[src/rtl/id_ctrl_stage.sv]
// -----------------------------------------------------------------------------
// id_ctrl_stage
//   Decode/control stage directly behind instruction fetch. Holds the IF/ID
//   instruction register, decodes it for the datapath, resolves branches
//   through a small target LUT and feeds Branch/Target/Halt back to fetch.
//   A one-cycle bubble follows every taken branch (the PC+1 word is dropped).
//   Retired instructions are counted per program (cleared on start).
//
// Ports
//   CLK          clock, all state on posedge
//   Reset_n      synchronous active-low reset (overrides start)
//   start        program (re)start pulse, same one fetch receives
//   instruction  9-bit fetched word
//   Zero         datapath zero flag, used combinationally by BR-cond
//   lut_we/lut_addr/lut_data   branch-target LUT write port
//   Branch/Target/Halt         combinational control back to fetch
//   id_valid     decoded fields describe a real instruction
//   alu_op/ra/rb raw instruction fields
//   reg_we/mem_re/mem_we       decoded enables, zero unless a valid RUN word
//   retire_cnt   retired instruction count (wraps)
// -----------------------------------------------------------------------------
module id_ctrl_stage #(
  parameter int TGT_W     = 8,
  parameter int LUT_DEPTH = 8,
  parameter int CNT_W     = 16
) (
  input  logic             CLK,
  input  logic             Reset_n,
  input  logic             start,
  input  logic [8:0]       instruction,
  input  logic             Zero,
  input  logic             lut_we,
  input  logic [2:0]       lut_addr,
  input  logic [TGT_W-1:0] lut_data,
  output logic             Branch,
  output logic [TGT_W-1:0] Target,
  output logic             Halt,
  output logic             id_valid,
  output logic [2:0]       alu_op,
  output logic [2:0]       ra,
  output logic [2:0]       rb,
  output logic             reg_we,
  output logic             mem_re,
  output logic             mem_we,
  output logic [CNT_W-1:0] retire_cnt
);

  typedef enum logic [1:0] {
    IDLE   = 2'd0,
    RUN    = 2'd1,
    FLUSH  = 2'd2,
    HALTED = 2'd3
  } state_t;

  state_t           state;
  state_t           state_nx;
  logic [8:0]       ir;
  logic             valid;
  logic [CNT_W-1:0] cnt;
  logic [TGT_W-1:0] lut [LUT_DEPTH];

  logic             run_valid;
  logic             taken;
  logic             is_halt;

  // LUT depths below 8 fold the 3-bit index back into range
  function automatic logic [2:0] lut_idx(input logic [2:0] a);
    lut_idx = 3'(32'(a) % 32'(LUT_DEPTH));
  endfunction

  // branch / halt resolution from the registered word
  always_comb begin
    run_valid = (state == RUN) && valid;
    taken     = run_valid && (ir[8:6] == 3'b110) && (!ir[5] || Zero);
    is_halt   = run_valid && (ir[8:6] == 3'b111) && (ir[5:3] == 3'b000);
  end

  // control outputs to fetch; Target only shows a value while Branch is high
  always_comb begin
    Branch = taken;
    Halt   = is_halt || (state == HALTED);
    if (taken) begin
      Target = lut[lut_idx(ir[2:0])];
    end else begin
      Target = '0;
    end
  end

  // datapath decode; enables are suppressed for bubbles and outside RUN
  always_comb begin
    id_valid   = valid;
    alu_op     = ir[8:6];
    ra         = ir[5:3];
    rb         = ir[2:0];
    retire_cnt = cnt;
    reg_we     = 1'b0;
    mem_re     = 1'b0;
    mem_we     = 1'b0;
    if (run_valid) begin
      case (ir[8:6])
        3'b000, 3'b001, 3'b010, 3'b011: reg_we = 1'b1;
        3'b100: begin
          mem_re = 1'b1;
          reg_we = 1'b1;
        end
        3'b101:  mem_we = 1'b1;
        default: reg_we = 1'b0;
      endcase
    end else begin
      reg_we = 1'b0;
    end
  end

  // next-state logic; start wins over branch and halt
  always_comb begin
    state_nx = state;
    if (start) begin
      state_nx = RUN;
    end else begin
      case (state)
        IDLE: state_nx = IDLE;
        RUN: begin
          if (taken) begin
            state_nx = FLUSH;
          end else if (is_halt) begin
            state_nx = HALTED;
          end else begin
            state_nx = RUN;
          end
        end
        FLUSH:   state_nx = RUN;
        HALTED:  state_nx = HALTED;
        default: state_nx = IDLE;
      endcase
    end
  end

  // state, IF/ID register and retire counter
  always_ff @(posedge CLK) begin
    if (!Reset_n) begin
      state <= IDLE;
      ir    <= 9'd0;
      valid <= 1'b0;
      cnt   <= '0;
    end else begin
      state <= state_nx;
      if (start) begin
        // restart: first captured word is a bubble
        ir    <= instruction;
        valid <= 1'b0;
        cnt   <= '0;
      end else begin
        case (state)
          RUN: begin
            cnt <= cnt + {{(CNT_W-1){1'b0}}, valid};
            if (is_halt) begin
              // ir frozen on the HALT word
              valid <= 1'b0;
            end else begin
              ir    <= instruction;
              // the word behind a taken branch is dropped
              valid <= !taken;
            end
          end
          FLUSH: begin
            ir    <= instruction;
            valid <= 1'b1;
          end
          default: valid <= 1'b0;
        endcase
      end
    end
  end

  // branch-target LUT; a same-cycle read sees the old contents
  always_ff @(posedge CLK) begin
    if (!Reset_n) begin
      for (int i = 0; i < LUT_DEPTH; i++) begin
        lut[i] <= '0;
      end
    end else if (lut_we) begin
      lut[lut_idx(lut_addr)] <= lut_data;
    end
  end

endmodule

[config.mk]
export PLATFORM = asap7
export DESIGN_NAME = id_ctrl_stage
export DESIGN_NICKNAME = d
export VERILOG_FILES = /design/src/rtl/id_ctrl_stage.sv
export SDC_FILE = /design/constraint.sdc
export NUM_CORES = 1
export LEC_CHECK = 0
export ABC_AREA = 1
export BUFFER_PORTS_ARGS = -buffer_cell BUFx3_ASAP7_75t_R
export CAP_MARGIN = 20
export CORE_MARGIN = 1
export CORE_UTILIZATION = 63
export CORNER = WC
export DETAILED_ROUTE_END_ITERATION = 16
export PLACE_DENSITY = 0.86
export REMOVE_ABC_BUFFERS = 1
export SYNTH_ARGS = -nofsm -noshare
export SYNTH_HDL_FRONTEND = slang
export SYNTH_SLANG_ARGS = --single-unit
[constraint.sdc]
# times in ps, capacitances in fF
create_clock -name CLK -period 710 [get_ports CLK]
set_input_delay 142 -clock CLK [delete_from_list [all_inputs] [get_ports CLK]]
set_output_delay 142 -clock CLK [all_outputs]
set_load 1 [all_outputs]
==> results of run 1 <==
[state kept, by name (all words and copies together) (netlist names), named ones only]
signal / cells
lut: 64
retire_cnt: 16
ir: 9
state: 2
id_valid: 1
[cells by family (layout without fill, tap and decap cells)]
group           Yosys count  count (layout)  synth area share (%)
buf+inv                  89             133                  9.57
simple gates            172             172                  24.4
compound gates          191             191                  27.4
flops                    95              95                  38.6
[cell usage in the layout (no fill, tap or decap), drive strengths merged]
cell	instances
BUF	80
AOI21	19
OA211	2
NAND3	17
INV	53
AND4	1
OR3	1
AOI211	1
NOR2	40
AO21	89
OR2	8
NAND2	77
AND3	17
NOR3	1
OA21	3
AND2	10
OAI21	77
DFFHQN	95
[final timing paths]
kind                            depth (start not counted)                     from                 endpoint
worst max-delay path                                    6                     flop                Target[7]
worst min-delay path                                    3           instruction[7]       ir[7]$_SDFFE_PN0P_
worst max register to register                          6      state[1]$_SDFF_PP0_       ir[1]$_SDFFE_PN0P_
worst min register to register                          1  lut[7][3]$_SDFFCE_PN0P_  lut[7][3]$_SDFFCE_PN0P_
[cell usage after synthesis (all sizes together)]
master  number
OA21         3
OAI21       77
NAND3       17
DFFHQN      95
OR2          8
AND2        10
BUF         38
AND4         1
INV         51
AND3        17
OR3          1
NOR2        40
OA211        2
AO21        89
AOI21       19
AOI211       1
NAND2       77
NOR3         1
[metal layers]
| layer | track usage, % | vias up | wire length [µm] |
|---|---|---|---|
| M3 | 20.3 | 257 | 638 |
| M2 | 23.6 | 2500 | 486 |
| M1 | - | 1866 | - |
| M7 | 0 | - | 0 |
| M5 | 2.71 | 0 | 24 |
| M4 | 2.77 | 32 | 128 |
| M6 | 0 | 0 | 0 |
[area by class of cell]
class	instances	area [µm²]	area share, %
sequential	95	27.7	35.9
clock buffer	13	1.52	1.97
timing repair buffer	67	5.80	7.53
inverter	51	2.46	3.20
multi-input combinational	363	37.2	48.2
tap	78	2.27	2.95
clock inverter	2	0.146	0.189
[through the flow]
stage / cell area (µm²) / total power [µW] / cells / utilization (%)
after CTS: 77.1 / 232 / 669 / 68.8
after global placement: 75.4 / 166 / 654 / 67.3
after detailed placement: 75.4 / 167 / 654 / 67.3
final: 77.1 / 232 / 669 / 68.8
after floorplan: 67.4 / 157 / 509 / -
after global routing: 77.1 / 238 / 669 / 68.8
[power groups by stage]
stage	logic, µW	registers [µW]	clock network, µW
6_report	30.6	131	70.4
5_1_grt	32.2	131	74.6
4_1_cts	30.7	131	70.7
3_5_place_dp	30.7	136	0
3_3_place_gp	30.3	136	0
2_1_floorplan	20.7	136	0
[worst min-delay path: cells and delay by family]
family,cells,cell delay [ps]
AOI/OAI and AO/OA,2,22
buffers and inverters,1,22
==> flow_metrics.env, run 1 <==
export IMPL_setup_tns_ps=0
export IMPL_cts_setup_buffers=0
export IMPL_skew_ps=6.05
export IMPL_outcome="complete, no violations"
export IMPL_path_buf_inv=2
export IMPL_p_leak_uw=0.991
export IMPL_p_sw_share_pct=25.6
export IMPL_slew_limit_headroom_pct=31.6
export IMPL_internal_power_uw=171
export IMPL_drive_gt1_share_pct=21.3
export IMPL_final_nets=612
export IMPL_cts_tree="done"
export IMPL_grt_pass1_vias=4527
export IMPL_fin_crit_ps=638
export IMPL_drt_wl_total_um=1280
export IMPL_start_kind="flop"
export IMPL_required_ps=568
export IMPL_rrSetupSlack_ps=297
export IMPL_final_hold_viol_count=0
export IMPL_postRouteAntennaNets=0
export IMPL_rsz0062_at_grt="no"
export IMPL_cts_hold_buffers=0
export IMPL_synth_seq_area_share_pct=38.6
export IMPL_portBuffers=63
export IMPL_viasPerCell=6.96
export IMPL_vias=4655
export IMPL_routabilityCongestion=0.513
export IMPL_netSwitchingPower_uw=59.4
export IMPL_path_max_fanout=14
export IMPL_dr_pass1_iters=3
export IMPL_ys_types=31
export IMPL_synth_avg_cell_area_um2=0.131
export IMPL_slew_violations=0
export IMPL_path_cells="INVx1, AO21x1, AO21x1, AO21x1, AOI21x1, BUFx3"
export IMPL_clockPowerShare_pct=30.4
export IMPL_grt_overflow_total=0
export IMPL_drc=0
export IMPL_grtUsageTotal_pct=10.1
export IMPL_drv_cap=0
export IMPL_synth_area_leaders="DFFHQNx1 (39%), OAI21x1 (13%), AO21x1 (11%)"
export IMPL_max_freq_ghz=1.57
export IMPL_synth_largest_type_area_fraction_pct=38.6
export IMPL_crit_slowest_cell="DFFHQNx1"
export IMPL_fin_hold_ws_ps=68.7
export IMPL_drtIter0Drc=78
export IMPL_end_kind="primary output"
export IMPL_initial_utilization_pct=64.1
export IMPL_cp_top_family="compound AO/OA/AOI/OAI gates"
export IMPL_syn2layout_area_growth_pct=7.44
export IMPL_numCtsBuffers=9
export IMPL_power_frac_seq_pct=56.4
export IMPL_htreeDepth=3
export IMPL_wire_per_inst_um=1.91
export IMPL_cts_sink_count=95
export IMPL_core_rowCount=39
export IMPL_ys_ff_latch=95
export IMPL_die_y_um=12.7
export IMPL_p_per_area_nw_per_um2=3010
export IMPL_clockBufferDepth=2
export IMPL_worstPathArrival_ps=496
export IMPL_ys_warn_count=1
export IMPL_synth_area_um2=71.8
export IMPL_cts_resized=0
export IMPL_clkTransAtPathRegs_ps=40
export IMPL_grt_max_degree=31
export IMPL_worst_ir_drop_vdd_mv=1.27
export IMPL_antenna_cells=0
export IMPL_critPathMaxStageDelay_ps=125
export IMPL_comb_power_share_pct=13.2
export IMPL_fin_crit_sh_pct=89.8
export IMPL_path_common_cell="AO21x1"
export IMPL_clockRootBuffer="BUFx4"
export IMPL_core_area_um2=112
export IMPL_setup_ws_ps=72.3
export IMPL_clkLatencyLatePin_ps=94
export IMPL_finalSetupViolations=0
export IMPL_fillers=592
export IMPL_synthCells=547
export IMPL_crit_type="flop to primary output"
export IMPL_die_area_um2=161
export IMPL_hp_class="primary input to flop"
export IMPL_dieWidth_um=12.7
export IMPL_grt_pass1_wl_um=2140
export IMPL_io_pins=64
export IMPL_worst_pin_slew_ps=219
export IMPL_dp_hpwl_um=972
export IMPL_place_ws_ps=169
export IMPL_netlist_top_cell_by_area="DFFHQNx1"
(Power assumes the default switching activity.)
==> inputs of run 2 (changes only) <==
--- a/config.mk
+++ b/config.mk
@@ -10,8 +10,9 @@
 export CAP_MARGIN = 20
 export CORE_MARGIN = 1
-export CORE_UTILIZATION = 63
+export CORE_UTILIZATION = 65
 export CORNER = WC
+export CTS_BUF_LIST = BUFx8_ASAP7_75t_R
 export DETAILED_ROUTE_END_ITERATION = 16
-export PLACE_DENSITY = 0.86
+export PLACE_DENSITY = 0.88
 export REMOVE_ABC_BUFFERS = 1
 export SYNTH_ARGS = -nofsm -noshare
==> constraint.sdc (replaced) <==
# times in ps, capacitances in fF
create_clock -name CLK -period 710 [get_ports CLK]
set_input_delay 71 -clock CLK [delete_from_list [all_inputs] [get_ports CLK]]
set_output_delay 71 -clock CLK [all_outputs]
set_load 1 [all_outputs]
==> run 2 against run 1 <==
Design area rose by 0.38%. Register-to-register slack improved by 4 ps. Count of clock-buffer cells in the layout shrank 3. Non-clock buffer count decreased by 1. Global-route usage rose by 0.64 points. Total power is 4.6% higher. Hold slack got worse by 52 ps. Fmax rose by 19%. Sequential cell count unchanged. First-iteration DRC count grew 14%. Setup slack better by 100 ps. Critical endpoint unchanged. Largest cell class unchanged.
==> flow_metrics.env, run 2 (synthesis results as in run 1) <==
export IMPL_outcome="complete, no violations"
export IMPL_slew_limit_headroom_pct=31.6
export IMPL_path_common_cell="AO21x1"
export IMPL_required_ps=639
export IMPL_grt_max_degree=31
export IMPL_portBuffers=63
export IMPL_rsz0062_at_grt="no"
export IMPL_wl_m3_um=645
export IMPL_initial_utilization_pct=66.8
export IMPL_wire_per_inst_um=1.94
export IMPL_largest_reg_flops=64
export IMPL_hp_class="primary input to flop"
export IMPL_htreeDepth=3
export IMPL_crit_slowest_cell="DFFHQNx1"
export IMPL_dieWidth_um=12.5
export IMPL_cts_setup_buffers=0
export IMPL_clkTransAtPathRegs_ps=25
export IMPL_routabilityCongestion=0.524
export IMPL_path_max_fanout=14
export IMPL_dr_pass1_iters=3
export IMPL_io_pins=64
export IMPL_antenna_cells=0
export IMPL_p_leak_uw=0.998
export IMPL_start_kind="flop"
export IMPL_final_hold_viol_count=0
export IMPL_worst_pin_slew_ps=219
export IMPL_dp_hpwl_um=996
export IMPL_fin_crit_sh_pct=75.6
export IMPL_die_y_um=12.5
export IMPL_final_cell_mix="DFFHQNx1 (95), AO21x1 (89), OAI21x1 (77), NAND2x1 (72), BUFx3 (63)"
export IMPL_die_area_um2=156
export IMPL_worst_ir_drop_vdd_mv=1.81
export IMPL_cts_resized=0
export IMPL_skew_ps=4.98
export IMPL_end_kind="primary output"
export IMPL_drt_wl_total_um=1300
export IMPL_drc=0
export IMPL_cts_hold_buffers=0
export IMPL_grtUsageTotal_pct=10.8
export IMPL_drive_gt1_share_pct=21.0
export IMPL_critPathMaxStageDelay_ps=117
export IMPL_cts_sink_count=95
export IMPL_drv_cap=0
export IMPL_fin_crit_ps=537
export IMPL_drtIter0Drc=89
export IMPL_clkLatencyLatePin_ps=78
export IMPL_largest_register="lut"
export IMPL_p_per_area_nw_per_um2=3130
export IMPL_rrSetupSlack_ps=301
export IMPL_viasPerCell=7.12
export IMPL_crit_type="flop to primary output"
export IMPL_numCtsBuffers=9
export IMPL_vias=4748
export IMPL_grt_overflow_total=0
export IMPL_cts_tree="done"
export IMPL_worstPathArrival_ps=466
export IMPL_finalSetupViolations=0
export IMPL_mostFrequentLayoutCell="DFFHQNx1"
export IMPL_core_area_um2=107
export IMPL_setup_tns_ps=0
export IMPL_postRouteAntennaNets=0
export IMPL_path_cells="INVx1, AO21x1, AO21x1, AO21x1, AOI21x1, BUFx3"
export IMPL_grt_pass1_vias=4470
export IMPL_post_route_util_pct=72.0
export IMPL_syn2layout_area_growth_pct=7.84
export IMPL_clockBufferDepth=2
export IMPL_core_rowCount=38
export IMPL_max_freq_ghz=1.86
export IMPL_drt_m2_wl_um=462
export IMPL_final_nets=611
export IMPL_wl_m4_um=154
export IMPL_slew_violations=0
export IMPL_grt_pass1_wl_um=2110
export IMPL_clockRootBuffer="BUFx8"
## run 2: metal layers
layer | part of all wire (%) | global-route usage (%) | vias up
M4 | 12 | 3.23 | 31
M6 | 0 | 0 | 0
M3 | 50 | 22.1 | 299
M7 | 0 | 0 | -
M1 | - | - | 1865
M2 | 36 | 23.8 | 2553
M5 | 2.6 | 3.31 | 0
## run 2: worst paths after layout
check	cells past startpoint	to	from
max	6	Target[7]	flop
min	3	ir[3]$_SDFFE_PN0P_	instruction[3]
max reg2reg	6	ir[2]$_SDFFE_PN0P_	state[1]$_SDFF_PP0_
min reg2reg	1	lut[0][2]$_SDFFCE_PN0P_	lut[0][2]$_SDFFCE_PN0P_
## run 2: critical path, delay by kind of cell, from the launching register on
family / cells / cell delay [ps]
AO/OA/AOI/OAI: 4 / 145
buffers and inverters: 2 / 125
flip-flops: 1 / 117
## run 2: metrics by stage
step	instances	total power, µW	hold slack (ps)	instance area, µm²	worst slack [ps]
finish	667	242	16.7	77.4	173
global route	667	248	14.1	77.4	151
detailed placement	651	167	75.8	75.3	225
global placement	651	166	74.8	75.3	233
floorplan	509	157	72.9	67.4	138
CTS	667	243	15.6	77.4	174
## run 2: power breakdown
part | internal, µW | total [µW] | switching, µW | leakage, µW
Clock | 39.1 | 80.0 | 40.9 | 0.0369
Combinational | 12.3 | 30.9 | 17.8 | 0.717
Sequential | 129 | 132 | 2.42 | 0.245
## run 2: area by class of cell
class                   instances  area, µm²
clock buffers                  10       1.75
clock inverters                 6      0.335
fillers                       526       30.1
inverters                      51       2.46
multi-input cells             363       37.2
flip-flops and latches         95       27.7
well taps                      76       2.22
repair buffers                 66       5.73
